$ cat src/rtl/mem_port_arbiter.sv
// Two-port arbiter sharing one fixed-latency memory between the CPU datapath and a DMA engine.
// CPU has priority; DMA wins after STARVE_LIMIT consecutive CPU grants made while it was waiting.
module mem_port_arbiter #(
  parameter int unsigned MEM_LATENCY  = 1,
  parameter int unsigned STARVE_LIMIT = 4
) (
  input  logic        clock,
  input  logic        reset,
  input  logic        cpu_req,
  input  logic        cpu_we,
  input  logic [31:0] cpu_addr,
  input  logic [31:0] cpu_wdata,
  output logic [31:0] cpu_rdata,
  output logic        cpu_ack,
  input  logic        dma_req,
  input  logic        dma_we,
  input  logic [31:0] dma_addr,
  input  logic [31:0] dma_wdata,
  output logic [31:0] dma_rdata,
  output logic        dma_ack,
  output logic        mem_read,
  output logic        mem_write,
  output logic [31:0] mem_addr,
  output logic [31:0] mem_wdata,
  input  logic [31:0] mem_rdata,
  output logic        busy,
  output logic        owner
);

  localparam int unsigned LW = $clog2(MEM_LATENCY + 1);
  localparam int unsigned SW = $clog2(STARVE_LIMIT + 1);
  localparam logic [LW-1:0] LAT_MAX    = LW'(MEM_LATENCY);
  localparam logic [SW-1:0] STARVE_MAX = SW'(STARVE_LIMIT);

  localparam logic [1:0] IDLE   = 2'd0;
  localparam logic [1:0] ACCESS = 2'd1;
  localparam logic [1:0] DONE   = 2'd2;

  logic [1:0]    state_q, state_d;
  logic          owner_q, owner_d;
  logic          we_q, we_d;
  logic [31:0]   addr_q, addr_d;
  logic [31:0]   wdata_q, wdata_d;
  logic [LW-1:0] lat_cnt_q, lat_cnt_d;
  logic [SW-1:0] starve_cnt_q, starve_cnt_d;
  logic [31:0]   cpu_rdata_q, cpu_rdata_d;
  logic [31:0]   dma_rdata_q, dma_rdata_d;

  logic grant_dma;
  logic grant_cpu;

  assign grant_dma = dma_req && (!cpu_req || (starve_cnt_q == STARVE_MAX));
  assign grant_cpu = cpu_req && !grant_dma;

  always_comb begin
    state_d      = state_q;
    owner_d      = owner_q;
    we_d         = we_q;
    addr_d       = addr_q;
    wdata_d      = wdata_q;
    lat_cnt_d    = lat_cnt_q;
    starve_cnt_d = starve_cnt_q;
    cpu_rdata_d  = cpu_rdata_q;
    dma_rdata_d  = dma_rdata_q;
    case (state_q)
      IDLE: begin
        if (grant_dma || grant_cpu) begin
          owner_d   = grant_dma;
          we_d      = grant_dma ? dma_we    : cpu_we;
          addr_d    = grant_dma ? dma_addr  : cpu_addr;
          wdata_d   = grant_dma ? dma_wdata : cpu_wdata;
          lat_cnt_d = LW'(1);
          state_d   = ACCESS;
          // Only CPU grants that bypass a waiting DMA count towards starvation.
          if (grant_cpu && dma_req) begin
            if (starve_cnt_q != STARVE_MAX) starve_cnt_d = starve_cnt_q + 1'b1;
          end else begin
            starve_cnt_d = '0;
          end
        end
      end
      ACCESS: begin
        if (lat_cnt_q == LAT_MAX) begin
          if (!we_q) begin
            if (owner_q) dma_rdata_d = mem_rdata;
            else         cpu_rdata_d = mem_rdata;
          end
          state_d = DONE;
        end else begin
          lat_cnt_d = lat_cnt_q + 1'b1;
        end
      end
      DONE:    state_d = IDLE;
      default: state_d = IDLE;
    endcase
  end

  always_ff @(posedge clock or negedge reset) begin
    if (!reset) begin
      state_q      <= IDLE;
      owner_q      <= 1'b0;
      we_q         <= 1'b0;
      addr_q       <= '0;
      wdata_q      <= '0;
      lat_cnt_q    <= '0;
      starve_cnt_q <= '0;
      cpu_rdata_q  <= '0;
      dma_rdata_q  <= '0;
    end else begin
      state_q      <= state_d;
      owner_q      <= owner_d;
      we_q         <= we_d;
      addr_q       <= addr_d;
      wdata_q      <= wdata_d;
      lat_cnt_q    <= lat_cnt_d;
      starve_cnt_q <= starve_cnt_d;
      cpu_rdata_q  <= cpu_rdata_d;
      dma_rdata_q  <= dma_rdata_d;
    end
  end

  // Strobes decode straight from state so an asynchronous reset drops them at once.
  always_comb begin
    mem_read  = (state_q == ACCESS) && !we_q;
    mem_write = (state_q == ACCESS) && we_q;
    cpu_ack   = (state_q == DONE) && !owner_q;
    dma_ack   = (state_q == DONE) && owner_q;
    busy      = (state_q != IDLE);
  end

  assign mem_addr  = addr_q;
  assign mem_wdata = wdata_q;
  assign cpu_rdata = cpu_rdata_q;
  assign dma_rdata = dma_rdata_q;
  assign owner     = owner_q;

endmodule

$ cat config.mk
export PLATFORM = asap7
export DESIGN_NAME = mem_port_arbiter
export DESIGN_NICKNAME = d
export VERILOG_FILES = /design/src/rtl/mem_port_arbiter.sv
export SDC_FILE = /design/constraint.sdc
export NUM_CORES = 1
export LEC_CHECK = 0
export CAP_MARGIN = 15
export CORE_MARGIN = 1
export CORE_UTILIZATION = 45
export CORNER = BC
export DETAILED_ROUTE_END_ITERATION = 10
export DONT_BUFFER_PORTS = 1
export PLACE_DENSITY = 0.7
export SLEW_MARGIN = 0
export SYNTH_ARGS = -nofsm -noshare
export SYNTH_HDL_FRONTEND = slang
export SYNTH_SLANG_ARGS = --single-unit
$ cat constraint.sdc
# times in ps, capacitances in fF
create_clock -name clock -period 180 [get_ports clock]
set_input_delay 36 -clock clock [delete_from_list [all_inputs] [get_ports clock]]
set_output_delay 36 -clock clock [all_outputs]
set_load 5 [all_outputs]
$ cat asap7_excerpts/config.mk
# Excerpt of asap7/config.mk
# The design's config.mk overrides what is set with ?=.
export DONT_USE_CELLS          = *x1p*_ASAP7* *xp*_ASAP7*
export DONT_USE_CELLS          += SDF* ICG*
export PLACE_DENSITY ?= 0.60
export MIN_ROUTING_LAYER       ?= M2
export MIN_CLK_ROUTING_LAYER   ?= M4
export MAX_ROUTING_LAYER       ?= M7
$ cat asap7_excerpts/tech.lef
# Excerpt of asap7/lef/asap7_tech_1x_201209.lef
LAYER M2
  TYPE ROUTING ;
  DIRECTION HORIZONTAL ;
  WIDTH 0.018 ;
  PITCH 0.045 0.036 ;
END M2
LAYER M3
  TYPE ROUTING ;
  DIRECTION VERTICAL ;
  PITCH 0.036 ;
  WIDTH 0.018 ;
END M3
LAYER M4
  TYPE ROUTING ;
  DIRECTION HORIZONTAL ;
  PITCH 0.048 ;
  WIDTH 0.024 ;
END M4
LAYER M5
  TYPE ROUTING ;
  DIRECTION VERTICAL ;
  PITCH 0.048 ;
  WIDTH 0.024 ;
END M5
LAYER M6
  TYPE ROUTING ;
  DIRECTION HORIZONTAL ;
  PITCH 0.064 ;
  WIDTH 0.032 ;
END M6
LAYER M7
  TYPE ROUTING ;
  DIRECTION VERTICAL ;
  PITCH 0.064 ;
  WIDTH 0.032 ;
  TYPE ROUTING ;
  DIRECTION VERTICAL ;
END M7
# Excerpt of asap7/lef/asap7sc7p5t_28_R_1x_220121a.lef
SITE asap7sc7p5t
  CLASS CORE ;
  SIZE 0.054 BY 0.270 ;
END asap7sc7p5t
$ cat asap7_excerpts/setRC.tcl
# Excerpt of asap7/setRC.tcl
# Resistance in kohm and capacitance in fF, per um of wire. Final timing uses extracted values instead.
set_layer_rc -layer M2 -resistance 4.62311E-02 -capacitance 1.84542E-01
set_layer_rc -layer M3 -resistance 3.63251E-02 -capacitance 1.53955E-01
set_layer_rc -layer M4 -resistance 2.03083E-02 -capacitance 1.89434E-01
set_layer_rc -layer M5 -resistance 1.93005E-02 -capacitance 1.71593E-01
set_layer_rc -layer M6 -resistance 1.18619E-02 -capacitance 1.76146E-01
set_layer_rc -layer M7 -resistance 1.25311E-02 -capacitance 1.47030E-01
set_wire_rc -signal -resistance 3.23151E-02 -capacitance 1.73323E-01
set_wire_rc -clock -resistance 5.13971E-02 -capacitance 1.44549E-01
$ cat asap7_excerpts/cells.lib
/* An excerpt, not the whole library; the values are those that the flow read. Cells: for some kinds
   of gate, the type with the most instances after synthesis of the first run. Some cells of the
   worst setup path after layout of the first run are included. Delay tables are given for some arcs
   of that path, cut to the rows and columns near its slews and loads. Units and nominal conditions,
   the same in each file, are given once. Everything else is left out. */
/* asap7/lib/NLDM/asap7sc7p5t_AO_RVT_FF_nldm_211120.lib.gz */
library (asap7sc7p5t_AO_RVT_FF_nldm_211120) {
  delay_model : table_lookup;
  capacitive_load_unit (1,ff);
  leakage_power_unit : "1pW";
  time_unit : "1ps";
  voltage_unit : "1V";
  nom_temperature : 0;
  nom_voltage : 0.77;
  operating_conditions (PVT_0P77V_0C) {
    process : 1;
    temperature : 0;
    voltage : 0.77;
  }
  cell (AO21x1_ASAP7_75t_R) {
    area : 0.08748;
    leakage_power () {
      value : 82.0151;
    }
    pin (Y) {
      direction : output;
      function : "(A1 * A2) + (B)";
    }
    pin (A1) {
      direction : input;
      capacitance : 0.620008;
    }
    pin (A2) {
      direction : input;
      capacitance : 0.634173;
    }
    pin (B) {
      direction : input;
      capacitance : 0.634463;
    }
  }
}
/* asap7/lib/NLDM/asap7sc7p5t_INVBUF_RVT_FF_nldm_220122.lib.gz */
library (asap7sc7p5t_INVBUF_RVT_FF_nldm_211120) {
  lu_table_template (delay_template_7x7_x1) {
    variable_1 : input_net_transition;
    variable_2 : total_output_net_capacitance;
  }
  cell (BUFx3_ASAP7_75t_R) {
    area : 0.08748;
    pin (Y) {
      direction : output;
      function : "A";
      timing () {
        related_pin : "A";
        timing_sense : positive_unate;
        timing_type : combinational;
        cell_fall (delay_template_7x7_x1) {
          index_1 ("20, 40");
          index_2 ("2.88, 5.76, 11.52");
          values ( \
            "18.4813, 21.196, 26.0084", \
            "23.1935, 26.0286, 30.9357" \
          );
        }
      }
    }
    pin (A) {
      direction : input;
      capacitance : 0.693513;
    }
  }
  cell (INVx1_ASAP7_75t_R) {
    area : 0.04374;
    leakage_power () {
      value : 32.6162;
    }
    pin (Y) {
      direction : output;
      function : "!A";
    }
    pin (A) {
      direction : input;
      capacitance : 0.683716;
    }
  }
  cell (INVx3_ASAP7_75t_R) {
    area : 0.0729;
    pin (Y) {
      direction : output;
      function : "!A";
      timing () {
        related_pin : "A";
        timing_sense : negative_unate;
        timing_type : combinational;
        cell_rise (delay_template_7x7_x1) {
          index_1 ("10, 20");
          index_2 ("2.88, 5.76");
          values ( \
            "7.24391, 9.95335", \
            "9.47072, 13.0249" \
          );
        }
      }
    }
    pin (A) {
      direction : input;
      capacitance : 1.95945;
    }
  }
}
/* asap7/lib/NLDM/asap7sc7p5t_OA_RVT_FF_nldm_211120.lib.gz */
library (asap7sc7p5t_OA_RVT_FF_nldm_211120) {
  cell (OA21x2_ASAP7_75t_R) {
    area : 0.10206;
    leakage_power () {
      value : 118.393;
    }
    pin (Y) {
      direction : output;
      function : "(A1 * B) + (A2 * B)";
    }
    pin (A1) {
      direction : input;
      capacitance : 0.618357;
    }
    pin (A2) {
      direction : input;
      capacitance : 0.64849;
    }
    pin (B) {
      direction : input;
      capacitance : 0.636321;
    }
  }
}
/* asap7/lib/NLDM/asap7sc7p5t_SIMPLE_RVT_FF_nldm_211120.lib.gz */
library (asap7sc7p5t_SIMPLE_RVT_FF_nldm_250407) {
  lu_table_template (delay_template_7x7) {
    variable_1 : input_net_transition;
    variable_2 : total_output_net_capacitance;
  }
  cell (AND3x4_ASAP7_75t_R) {
    area : 0.20412;
    pin (Y) {
      direction : output;
      function : "(A * B * C)";
      timing () {
        related_pin : "C";
        timing_sense : positive_unate;
        timing_type : combinational;
        cell_rise (delay_template_7x7) {
          index_1 ("5, 10, 20");
          index_2 ("5.76, 11.52");
          values ( \
            "23.747, 28.6448", \
            "24.6117, 29.5085", \
            "26.0258, 30.9204" \
          );
        }
      }
    }
    pin (A) {
      direction : input;
      capacitance : 1.08526;
    }
    pin (B) {
      direction : input;
      capacitance : 1.04071;
    }
    pin (C) {
      direction : input;
      capacitance : 1.07619;
    }
  }
  cell (NAND2x1_ASAP7_75t_R) {
    area : 0.08748;
    cell_leakage_power : 73.0228;
    leakage_power () {
      value : 73.0228;
    }
    pin (Y) {
      direction : output;
      function : "(!A) + (!B)";
    }
    pin (A) {
      direction : input;
      capacitance : 1.07898;
    }
    pin (B) {
      direction : input;
      capacitance : 1.08055;
    }
  }
}
/* asap7/lib/NLDM/asap7sc7p5t_SEQ_RVT_FF_nldm_220123.lib */
library (asap7sc7p5t_SEQ_RVT_FF_nldm_220123) {
  lu_table_template (delay_template_7x7) {
    variable_1 : input_net_transition;
    variable_2 : total_output_net_capacitance;
  }
  cell (DFFASRHQNx1_ASAP7_75t_R) {
    area : 0.37908;
    leakage_power () {
      value : 190.671;
    }
    pin (QN) {
      direction : output;
      function : "IQN";
      timing () {
        related_pin : "CLK";
        timing_sense : non_unate;
        timing_type : rising_edge;
        cell_fall (delay_template_7x7) {
          index_1 ("10, 20, 40");
          index_2 ("0.72, 1.44, 2.88, 5.76");
          values ( \
            "38.0546, 41.9779, 48.2945, 57.9249", \
            "40.8568, 44.7739, 51.0991, 60.73", \
            "45.0069, 48.9207, 55.2367, 64.8754" \
          );
        }
      }
    }
    pin (CLK) {
      direction : input;
      capacitance : 0.503152;
    }
    pin (D) {
      direction : input;
      capacitance : 0.623429;
    }
    pin (RESETN) {
      direction : input;
      capacitance : 0.802909;
    }
    pin (SETN) {
      direction : input;
      capacitance : 1.16446;
    }
    ff (IQN,IQNN) {
      clear : "!SETN";
      clocked_on : "CLK";
      next_state : "!D";
      preset : "!RESETN";
    }
  }
}
# After elaboration in Yosys (flattened, before gate mapping)
# Index checks and enable logic that the tools add are counted.
# W data, S select, Z words.
dict set report word_totals {
  word_cells 53
  register_bits 136
  in_bits 166
}
dict set report classes {
  n_eq_ne 7
  bitwise_logic 2
  n_mux 11
  add_sub_neg 2
  reduce_logical 22
}
# operator n
set ops {}
lappend ops {{$mux W32} 2}
lappend ops {{$reduce_and A4 Y1} 2}
lappend ops {{$logic_and A1 B1 Y1} 7}
lappend ops {{$mux W3} 2}
lappend ops {{$reduce_and A2 Y1} 3}
lappend ops {{$logic_not A1 Y1} 4}
lappend ops {{$mux W2} 2}
lappend ops {{$ne A2 B2 Y1 const B} 2}
lappend ops {{$pmux W2 S2} 1}
lappend ops {{$reduce_bool A2 Y1} 2}
lappend ops {{$add A3 B1 Y3 const B} 1}
lappend ops {{$eq A3 B3 Y1 const B} 1}
lappend ops {{$mux W1} 3}
lappend ops {{$ne A3 B3 Y1 const B} 1}
lappend ops {{$reduce_and A3 Y1} 1}
lappend ops {{$eq A2 B1 Y1 const B} 1}
lappend ops {{$eq A2 B2 Y1 const B} 1}
lappend ops {{$logic_not A2 Y1} 1}
lappend ops {{$logic_or A1 B1 Y1} 2}
lappend ops {{$ne A2 B1 Y1 const B} 1}
lappend ops {{$not A1 Y1} 2}
lappend ops {{$pmux W1 S2} 1}
lappend ops {{$add A1 B1 Y1 const B} 1}

# Longest topological paths before layout
# Gate-level depths: netlist of the first run.
dict set report logic_depth {
  word_depth 8
  mapped_depth 7
  depth_no_buf 4
}

# Least setup slack after synthesis of the first run
# OpenSTA, ideal clock, no wires.
dict set report synth_path {
  kind {reg2reg}
  start {register owner_q (netlist: owner)}
  end {register cpu_rdata_q[10] (netlist: cpu_rdata[10])}
  arrival_time_ps 170.4
  setup_ps 14.7
  t_required_ps 165.3
  stages_incl_launch_ff 7
  path_buffers 2
  slack_ps -5.0
  cell_sequence {DFFASRHQNx1 > INVx1 > OR5x1 > BUFx3 > BUFx3 > NAND2x1 > OA21x2}
}
dict set report synth_between {
  elab_chain_len 2
}
# item line
set synth_lines {}
lappend synth_lines {{from (decl)} 40} ;# logic owner_q, owner_d;
lappend synth_lines {{from (signal assigned)} 111} ;# owner_q <= owner_d;
lappend synth_lines {{$not A1 Y1 (no line)} --}
lappend synth_lines {{$reduce_and A4 Y1 (no line)} --}
lappend synth_lines {{to (signal assigned)} 117} ;# cpu_rdata_q <= cpu_rdata_d;
lappend synth_lines {{to (decl)} 46} ;# logic [31:0] cpu_rdata_q, cpu_rdata_d;
# No other way between the ends.
# A chain may end at the register's enable or synchronous reset.

# Worst setup path after layout of the first run
dict set report layout_path {
  start {register state_q[0]}
  end {output port mem_write}
}
dict set report layout_between {
  elab_chain_len 2
}
# item line
set layout_lines {}
lappend layout_lines {{from (decl)} 39} ;# logic [1:0] state_q, state_d;
lappend layout_lines {{from (signal assigned)} 110} ;# state_q <= state_d;
lappend layout_lines {{$eq A2 B1 Y1} 125} ;# mem_write = (state_q == ACCESS) && we_q;
lappend layout_lines {{$logic_and A1 B1 Y1} 125}
lappend layout_lines {{to (decl)} 22} ;# output logic mem_write,
# No other way between the ends.

# Use of the excerpt's cells after synthesis of the first run
# lib_cell n total_area_um2
set synth_cells_by_type {}
lappend synth_cells_by_type {INVx1 202 8.835}
lappend synth_cells_by_type {DFFASRHQNx1 136 51.555}
lappend synth_cells_by_type {AO21x1 70 6.124}
lappend synth_cells_by_type {OA21x2 66 6.736}
lappend synth_cells_by_type {NAND2x1 65 5.686}
lappend synth_cells_by_type {BUFx3 14 1.225}
lappend synth_cells_by_type {{other types (14)} 181 19.698}
lappend synth_cells_by_type {total 734 99.858}

# Worst setup path after layout of the first run, arc by arc
# Loads are pin plus wire capacitance. Wire resistance can move a delay away from a plain table lookup.
dict set report layout_launch {
  kind {reg2out}
  launch_clock_arrival_ps 63.9
}
# lib_cell arc edge_in_out input_wire_delay_ps input_slew_ps output_load_fF arc_delay_ps t_out_ps
set layout_path_arcs {}
lappend layout_path_arcs {DFFASRHQNx1 {CLK -> QN} {rise -> fall} 0.0 14.3 2.33 47.0 110.9}
lappend layout_path_arcs {BUFx3 {A -> Y} {fall -> fall} 0.2 24.4 4.76 21.1 132.2}
lappend layout_path_arcs {INVx3 {A -> Y} {fall -> rise} 0.5 12.3 3.15 7.9 140.7}
lappend layout_path_arcs {AND3x4 {C -> Y} {rise -> rise} 0.3 9.7 6.02 24.3 165.3}
dict set report layout_capture {
  arrival_time_ps 166.3
  t_required_ps 144.0
  slack_ps -22.3
}

==> key figures, run 1 <==
Timing
  – Least-Margin Pin Slew: 286.1 ps
  – Min Hold Slack: -4.741 ps
  – Slew margin rel.: 10.60%
  – Fmax: 4943 MHz
  – Setup WS post-layout: -22.32 ps
  – Final Critical Period: 202.3 ps
  – Fin. max-slew vios: 0
  – Final period util: 112.4%
  – Final hold viol count: 3
  – Unrepaired setup endpoints after global routing: true
  – Layout Skew: 5.727 ps
  – Final setup viols: 139

Critical path
  – Startpoint type of the worst setup path: register
  – CP startpoint: state_q[0]
  – Worst-path maximum fanout: 4
  – CP Data Arrival Time: 166 ps
  – Setup Crit Path Kind: register to output port
  – Critical Path RT: 144 ps
  – Worst flop-to-flop path startpoint: state_q[1]
  – Crit end category: output port

Clocking
  – CTS Buf Count: 17
  – Worst-path clk slew: 14 ps
  – Clk root buf: BUFx4
  – Clock sink total: 136
  – Clock Path Buffers: 2
  – CTS tree: built
  – Clock insertion delay at the later pin of the skew report: 64 ps
  – CTS H-tree depth: 4

Final layout
  – Most common cell after layout, fill and taps aside: BUFx2
  – # diodes: 0
  – P&R area growth vs syn: 51.39%
  – Layout cell share with drive strength beyond 1: 50.95%
  – Final nets: 1,419
  – Final Util: 69.82%
  – Post-route insts no fill: 1,374
  – Commonest non-fill, non-tap cells in the layout: 333 x BUFx2, 194 x INVx1, 136 x DFFASRHQNx1, 136 x TIEHIx1, 70 x AO21x1

Logic synthesis
  – Cell Area, Synth: 99.86 um^2
  – Seq/Total Area, Yosys: 51.63%
  – Synth warnings: 1
  – Syn Area/Cell: 0.1360 um^2
  – Synth Instances: 734
  – Yosys reg bits: 136
  – Synth cell types: 20

Pwr
  – Power density over cell area: 51,470 mW/mm^2
  – VDD IR max: 16.46 mV
  – Pleak: 81.51 nW

Floorplanning
  – Die area: 285.5 um^2
  – Ports: 300
  – Cell row count: 54
  – Die Ht: 16.90 um
  – Die W: 16.90 um
  – Core Box Area: 216.5 um^2
  – Starting density of the core: 46.12%

Status
  – Failing checks: negative hold slack, negative setup slack
  – Status: complete, but fails checks

Placed design
  – DP HPWL: 1648 um
  – Gpl congestion: 0.5626
  – Port Buffer Count: 0
  – Cells after DPL: 960

Global routing
  – First-pass GRT wire length: 3722 um
  – Pin count of the biggest net entering global routing: 137
  – Vias in the first global route: 7,398
  – Congestion Overflow GR: 0
  – Total Routing Usage GR: 10.17%

Detailed routing
  – Initial DRC Count: 172
  – DRT antenna net count: 0
  – Routed vias: 8,765
  – DRC: 0
  – Vias per cell: 6.379
  – Drt total wl: 3002 um
  – Routed len/inst: 2.185 um
  – Drt pass-1 iters: 4

Flow run
  – Max cap viols: 0

Hold path
  – Worst Hold Class: primary input to async pin
sequential cells by signal, indices dropped and copies added (netlist names), 2 cells and up:
name,cells
cpu_rdata,32
dma_rdata,32
mem_addr,32
mem_wdata,32
starve_cnt_q,3
state_q,2
per-stage QoR:
| step | setup slack, ps | power, mW | setup TNS (ps) | cell area [um^2] |
|---|---|---|---|---|
| after floorplan | -4.723 | 5.291 | -283.3 | 105.9 |
| after global placement | 4.183 | 5.574 | 0 | 108.4 |
| after detailed placement | 4.105 | 5.597 | 0 | 108.4 |
| after CTS | -24.85 | 6.989 | -395.7 | 130.5 |
| after global routing | -28.27 | 7.967 | -2565 | 151.2 |
| final | -22.32 | 7.781 | -1907 | 151.2 |
worst max-delay path, cell delays in order, from the launching register on:
cell         delay, ps
DFFASRHQNx1         47
BUFx3               21
INVx3                8
AND3x4              24
worst paths after layout:
path	endpoint	slack, ps	cells after the start
worst max register to register	mem_addr[23]	-21	9
min in group clock	mem_wdata[27]	0.9	4
worst min register to register	cpu_rdata[14]	49	2
max in group asynchronous	starve_cnt_q[1]	88	3
worst max-delay path	mem_write	-22	3
worst min-delay path	cpu_rdata[13]	-5	3
layer usage:
metal  routed length [um]  vias up  part of all wire [%]  global-route usage [%]
M1                      -     3162                     -                       -
M2                    895     4551                    30                   22.39
M3                   1459      870                    49                   18.63
M4                    487      180                    16                   6.002
M5                    160        2                   5.3                   3.587
M6                      0        0                     0                       0
M7                      0        -                     0                       0
synth_stat cells:
cell         number  area (um^2)
INVx1           202        8.835
DFFASRHQNx1     136        51.55
AO21x1           70        6.124
OA21x2           66        6.736
NAND2x1          65        5.686
NOR2x1           65        5.686
OA22x2           65        9.477
BUFx2            25        1.823
BUFx3            14        1.225
AND3x1            6       0.5249
BUFx6f            4       0.5832
AND2x2            3       0.2624
AO32x1            3       0.3499
AND4x1            2       0.2041
OR3x1             2       0.1750
OR5x1             2       0.2333
INVx2             1      0.05832
OAI21x1           1       0.1166
TIEHIx1           1      0.04374
XOR2x2            1       0.1604
timing repair:
item                       4_1_cts  5_1_grt
hold endpoints to repair       269       95
gates cloned                     0       21
hold buffers                   200      133
pin swaps                        2       24
setup endpoints to repair        5      136
setup buffers                    4       25
final cells by class:
| class | instances | area, um^2 |
|---|---|---|
| inverters | 203 | 9.069 |
| clock inverters | 14 | 2.785 |
| clock buffers | 18 | 3.601 |
| flip-flops and latches | 136 | 51.55 |
| fillers | 895 | 65.33 |
| repair buffers | 408 | 35.72 |
| well taps | 108 | 3.149 |
| tie cells | 136 | 5.949 |
| multi-input cells | 351 | 39.35 |
where the power goes:
group          switching (mW)  leakage, nW  internal [mW]
logic                    2.29         60.4           1.83
clock network           0.561         4.66          0.628
registers               0.415         16.5           2.05
total                    3.27         81.5           4.51
cells by family after synthesis:
logic type	after synthesis	synth area share, %
other	1	0.04380
AOI/OAI and AO/OA	205	22.84
and+or+nand+nor	145	12.79
buffers and inverters	246	12.54
DFF	136	51.63
xor gates and xnor gates	1	0.1606
Note: power is estimated with default switching activity, not from simulation.
==> run 2: changes to the inputs <==
- CELL_PAD_IN_SITES_DETAIL_PLACEMENT: default -> 0
- CELL_PAD_IN_SITES_GLOBAL_PLACEMENT: default -> 1
- CORE_UTILIZATION: 45 -> 44
- PLACE_DENSITY: 0.7 -> 0.85
==> key figures, run 2 (same netlist as run 1, synthesis figures left out) <==
Status
  – Status: complete, but fails checks
  – Failing checks: negative setup slack

Timing
  – Fin. max-slew vios: 0 (unchanged)
  – Final hold viol count: 0 (-3)
  – Setup TNS Final: -1284 ps (+623.1 ps)
  – Setup WS post-layout: -23.92 ps (-1.599 ps)
  – Slew margin rel.: 54.40% (+44 points)
  – Least-Margin Pin Slew: 145.9 ps (-140.1 ps)
  – Final Critical Period: 203.9 ps (+1.599 ps)
  – Final setup viols: 88 (-37%)
  – Unrepaired setup endpoints after global routing: true
  – Layout Skew: 5.816 ps (+0.08938 ps)
  – Final period util: 113.3% (+0.89 points)
  – Fmax: 4904 MHz (-0.78%)

Detailed routing
  – Drt total wl: 2920 um (-2.7%)
  – Initial DRC Count: 151 (-12%)
  – Routed len/inst: 2.121 um (-2.9%)
  – Routed vias: 8,730 (-0.40%)
  – Drt pass-1 iters: 4 (unchanged)
  – DRT antenna net count: 0 (unchanged)
  – Vias per cell: 6.340 (-0.62%)
  – DRC: 0 (unchanged)

Global routing
  – M3 global-route usage: 18.96% (+0.34 points)
  – Busiest layer in global routing: M2
  – Pin count of the biggest net entering global routing: 137 (unchanged)
  – M4 usage in global routing: 5.744% (-0.26 points)
  – Grt M2 use: 21.46% (-0.92 points)
  – Vias in the first global route: 7,453 (+0.74%)
  – Congestion Overflow GR: 0 (unchanged)
  – First-pass GRT wire length: 3691 um (-0.83%)
  – Total Routing Usage GR: 10.00% (-0.17 points)

Clocking
  – CTS H-tree depth: 4 (unchanged)
  – Clk root buf: BUFx4
  – CTS tree: built
  – CTS Buf Count: 17 (unchanged)
  – Clock insertion delay at the later pin of the skew report: 64 ps (about the same)
  – Clock sink total: 136 (unchanged)
  – Clock Path Buffers: 2 (unchanged)
  – Worst-path clk slew: 14 ps (about the same)

Critical path
  – Setup Crit Path Kind: register to register
  – Startpoint type of the worst setup path: register
  – Crit-path leading delay family: buffers and inverters
  – Critical Path RT: 228 ps (+84 ps)
  – Crit end category: register
  – Crit path cell chain: INVx2 > BUFx3 > OR5x2 > BUFx6f > BUFx12f > NAND2x2 > OA21x2
  – CP max stage delay: 50 ps (+3 ps)
  – Worst-path maximum fanout: 8 (+4)
  – CP Data Arrival Time: 251 ps (+85 ps)
  – Slowest-stage cell, CP: DFFASRHQNx1
  – Critical path buffers and inverters: 4 (+2)

Final layout
  – P&R area growth vs syn: 50.71%
  – # diodes: 0 (unchanged)
  – Multi-input logic area: 38.64 um^2 (-1.8%)
  – Fillers: 948 (+5.9%)
  – Reg area: 51.55 um^2 (unchanged)
  – Most common cell after layout, fill and taps aside: BUFx2
  – Final Util: 67.51% (-2.3 points)
  – Post-route insts no fill: 1,377 (+0.22%)
  – Layout cell share with drive strength beyond 1: 50.04% (-0.91 points)
  – Final nets: 1,420 (+0.070%)
  – Commonest non-fill, non-tap cells in the layout: 340 x BUFx2, 193 x INVx1, 136 x DFFASRHQNx1, 136 x TIEHIx1, 70 x AO21x1

Pwr
  – Pleak: 79.45 nW (-2.5%)
  – Sw frac: 42.38% (+0.40 points)
  – Power density over cell area: 49,870 mW/mm^2 (-3.1%)
  – Sequential power share: 32.5% (+0.8 points)
  – Part of the power in the clock network: 15.9% (+0.6 points)
  – Int Pwr: 4.324 mW (-4.2%)
  – P_sw: 3.181 mW (-2.6%)
  – Tot Pwr: 7.506 mW (-3.5%)
  – Combinational power share: 51.6% (-1.4 points)
  – VDD IR max: 16.05 mV (-2.5%)

Floorplanning
  – Cell row count: 55 (+1.9%)
  – Core Box Area: 222.9 um^2 (+3.0%)
  – Starting density of the core: 44.79% (-1.3 points)
  – Die W: 17.06 um (+0.99%)
  – Die area: 291.2 um^2 (+2.0%)
  – Die Ht: 17.06 um (+0.99%)
  – Ports: 300 (unchanged)

Placed design
  – Gpl congestion: 0.5610 (-0.28%)
  – DP HPWL: 1652 um (+0.29%)
  – Port Buffer Count: 0 (unchanged)
  – Cells after DPL: 970 (+1.0%)

Flow run
  – Max cap viols: 0 (unchanged)

Hold path
  – Worst Hold Class: primary input to register
-- run 2: cell types whose count changed in the layout (fill, tap and decap cells not counted), sizes merged --
cell	before	now
BUF	426	427
-- run 2: tightest hold or removal path, cell delays in order --
cell	delay (ps)
BUFx2	11
INVx1	6
NOR2x1	7
OA22x2	17
-- run 2: final timing paths --
check	from	endpoint	slack (ps)	cells after the start
setup / recovery	state_q[1]	cpu_rdata[12]	-24	7
hold / removal	cpu_we	we_q	1	4
setup reg to reg	state_q[1]	cpu_rdata[12]	-24	7
hold reg to reg	dma_rdata[11]	dma_rdata[11]	48	2
max in group asynchronous	reset	mem_addr[15]	64	5
min in group asynchronous	reset	dma_rdata[20]	8	4
-- run 2: cell type report --
type | count | share of cell area, %
clock buffers | 18 | 2.393
multi-input cells | 351 | 25.67
well taps | 110 | 2.131
flip-flops and latches | 136 | 34.26
inverters | 203 | 6.007
tie cells | 136 | 3.953
repair buffers | 409 | 23.73
clock inverters | 14 | 1.860
-- run 2: what timing repair did --
| item | in CTS | in global routing |
|---|---|---|
| gates cloned | 0 | 16 |
| hold buffers | 203 | 137 |
| setup buffers | 7 | 11 |
| pin swaps | 5 | 30 |
| setup endpoints to repair | 12 | 124 |
| hold endpoints to repair | 269 | 116 |
-- run 2: layer usage --
layer  wire length [um]  share of wire (%)  vias to the layer above
M6                    0                  0                        0
M2                  881                 30                     4536
M5                  158                5.4                        0
M7                    0                  0                        -
M1                    -                  -                     3164
M4                  480                 16                      183
M3                 1400                 48                      847
-- run 2: power by group through the flow --
stage | Clock (mW) | Sequential, mW | Combinational (mW)
2_1_floorplan | 0 | 2.36 | 2.94
3_3_place_gp | 0 | 2.38 | 3.24
3_5_place_dp | 0 | 2.39 | 3.26
4_1_cts | 1.20 | 2.37 | 3.53
5_1_grt | 1.23 | 2.47 | 3.99
6_report | 1.20 | 2.44 | 3.87
-- run 2: through the flow --
step | setup slack [ps] | hold WS (ps) | area (um^2)
after global placement | 5.272 | 26.96 | 109.7
after global routing | -29.96 | -0.8431 | 150.5
after detailed placement | 3.638 | 26.96 | 109.7
after floorplan | -4.723 | 19.10 | 105.9
final | -23.92 | 1.361 | 150.5
after CTS | -23.37 | -10.76 | 133.4
==> run 3: changes to the inputs <==
- RECOVER_POWER: default -> 100
==> key figures, run 3 (same netlist as run 1, synthesis figures left out) <==
Clocking
  – CTS tree: built
  – Clk root buf: BUFx4
  – Clock Path Buffers: 2 (unchanged)
  – CTS H-tree depth: 4 (unchanged)
  – CTS Buf Count: 17 (unchanged)
  – Clock sink total: 136 (unchanged)
  – Worst-path clk slew: 14 ps (about the same)
  – Clock insertion delay at the later pin of the skew report: 64 ps (about the same)

Status
  – Failing checks: negative setup slack
  – Status: complete, but fails checks

Floorplanning
  – Die area: 291.2 um^2 (unchanged)
  – Die W: 17.06 um (unchanged)
  – Starting density of the core: 44.79% (unchanged)
  – Core Box Area: 222.9 um^2 (unchanged)
  – Cell row count: 55 (unchanged)
  – Ports: 300 (unchanged)
  – Die Ht: 17.06 um (unchanged)

Detailed routing
  – Routed len/inst: 2.126 um (+0.24%)
  – Drt pass-1 iters: 4 (unchanged)
  – Drt total wl: 2927 um (+0.24%)
  – DRC: 0 (unchanged)
  – DRT antenna net count: 0 (unchanged)
  – Initial DRC Count: 169 (+12%)
  – Routed vias: 8,748 (+0.21%)
  – Vias per cell: 6.353 (+0.21%)

Pwr
  – Part of the power in the clock network: 15.9% (about the same)
  – Power density over cell area: 49,940 mW/mm^2 (+0.14%)
  – Tot Pwr: 7.497 mW (-0.12%)
  – Sequential power share: 32.6% (about the same)
  – Int Pwr: 4.317 mW (-0.17%)
  – Sw frac: 42.42% (about the same)
  – Pleak: 78.99 nW (-0.58%)
  – P_sw: 3.180 mW (about the same)
  – Combinational power share: 51.5% (about the same)
  – VDD IR max: 16.06 mV (about the same)

Global routing
  – Pin count of the biggest net entering global routing: 137 (unchanged)
  – Vias in the first global route: 7,453 (unchanged)
  – First-pass GRT wire length: 3691 um (unchanged)
  – Total Routing Usage GR: 10.00% (unchanged)
  – Congestion Overflow GR: 0 (unchanged)

Critical path
  – CP Data Arrival Time: 253 ps (+2 ps)
  – Critical Path RT: 229 ps (+2 ps)
  – Crit end category: register
  – Worst flop-to-flop path startpoint: state_q[1]
  – Reg2reg end: dma_rdata[14]
  – Worst-path maximum fanout: 7 (-1)
  – Startpoint type of the worst setup path: register
  – Flop-to-flop setup slack: -24 ps (about the same)
  – Setup Crit Path Kind: register to register
  – Path depth of the worst reg2reg path: 7 (unchanged)

Hold path
  – Cells on Worst Hold Path: 4 (unchanged)
  – Worst Hold Class: primary input to register
  – Worst Hold Launch: cpu_we
  – Hold Path Sink: we_q

Final layout
  – Most common cell after layout, fill and taps aside: BUFx2
  – P&R area growth vs syn: 50.31%
  – Fillers: 953 (+0.53%)
  – Final nets: 1,420 (unchanged)
  – Commonest non-fill, non-tap cells in the layout: 342 x BUFx2, 193 x INVx1, 136 x DFFASRHQNx1, 136 x TIEHIx1, 70 x AO21x1
  – # diodes: 0 (unchanged)
  – Layout cell share with drive strength beyond 1: 50.04% (unchanged)
  – Final instance area: 150.1 um^2 (-0.26%)
  – Final Util: 67.33% (-0.18 points)

Flow run
  – Max cap viols: 0 (unchanged)

Timing
  – Unrepaired setup endpoints after global routing: true
  – Final hold viol count: 0 (unchanged)
  – Fmax: 4901 MHz (about the same)
  – Final setup viols: 157 (+78%)
  – Setup WS post-layout: -24.05 ps (-0.1315 ps)
  – Fin. max-slew vios: 0 (unchanged)
  – Slew margin rel.: 36.39% (-18 points)
  – Final period util: 113.4% (about the same)
  – Least-Margin Pin Slew: 203.6 ps (+57.63 ps)
  – Final Critical Period: 204.0 ps (+0.1315 ps)
  – Layout Skew: 5.829 ps (+0.01313 ps)
  – Setup TNS Final: -2095 ps (-811.3 ps)

Placed design
  – Dpl cell area: 109.7 um^2 (unchanged)
  – Port Buffer Count: 0 (unchanged)
  – DP HPWL: 1652 um (unchanged)
  – Gpl congestion: 0.5610 (unchanged)
  – Post-Place Setup Slack: 3.638 ps (unchanged)
-- run 3: metrics by stage --
| stage | hold slack (ps) | std cells |
|---|---|---|
| 3_5_place_dp | 26.96 | 970 |
| 3_3_place_gp | 26.96 | 970 |
| 5_1_grt | -0.8431 | 1377 |
| 2_1_floorplan | 19.10 | 869 |
| 6_report | 1.380 | 1377 |
| 4_1_cts | -10.76 | 1212 |
-- run 3: power groups by stage --
| stage | combinational (mW) | clock [mW] | sequential [mW] |
|---|---|---|---|
| 2_1_floorplan | 2.94 | 0 | 2.36 |
| 3_3_place_gp | 3.24 | 0 | 2.38 |
| 3_5_place_dp | 3.26 | 0 | 2.39 |
| 4_1_cts | 3.53 | 1.20 | 2.37 |
| 5_1_grt | 3.98 | 1.23 | 2.47 |
| 6_report | 3.86 | 1.19 | 2.44 |
-- run 3: critical path, cell delays in order (launching register included) --
cell and delay [ps]:
DFFASRHQNx1 50, INVx2 9, BUFx3 14, OR5x2 50
BUFx6f 20, BUFx12f 14, NAND2x1 10, OA21x2 17
-- run 3: what timing repair did --
item / 4_1_cts / 5_1_grt
cloned: 0 / 16
pin swaps: 5 / 30
hold endpoints to repair: 269 / 116
setup endpoints to repair: 12 / 124
hold buffers: 203 / 137
setup buffers: 7 / 11
-- run 3: layer usage --
metal	GRT usage, %	wire (um)	vias up
M1	-	-	3164
M6	0	0	0
M3	18.96	1404	872
M7	0	0	-
M2	21.46	879	4525
M4	5.744	482	187
M5	3.448	160	0
-- run 3: layout make-up --
| cell class | count | area [um^2] | share of cell area, % |
|---|---|---|---|
| Inverter | 203 | 9.040 | 6.022 |
| Timing Repair Buffer | 409 | 35.31 | 23.53 |
| Clock inverter | 14 | 2.799 | 1.865 |
| Tap cell | 110 | 3.208 | 2.137 |
| Clock buffer | 18 | 3.601 | 2.399 |
| Sequential cell | 136 | 51.55 | 34.35 |
| Tie cell | 136 | 5.949 | 3.963 |
| Multi-Input combinational cell | 351 | 38.64 | 25.74 |
-- run 3: worst max-delay path by stage --
stage                    start             to
3_3_place_gp        state_q[1]   cpu_rdata[9]
6_report            state_q[1]  dma_rdata[14]
2_1_floorplan  starve_cnt_q[0]    mem_addr[0]
5_1_grt             state_q[0]       mem_read
4_1_cts             state_q[0]       mem_read
3_5_place_dp        state_q[1]   cpu_rdata[5]
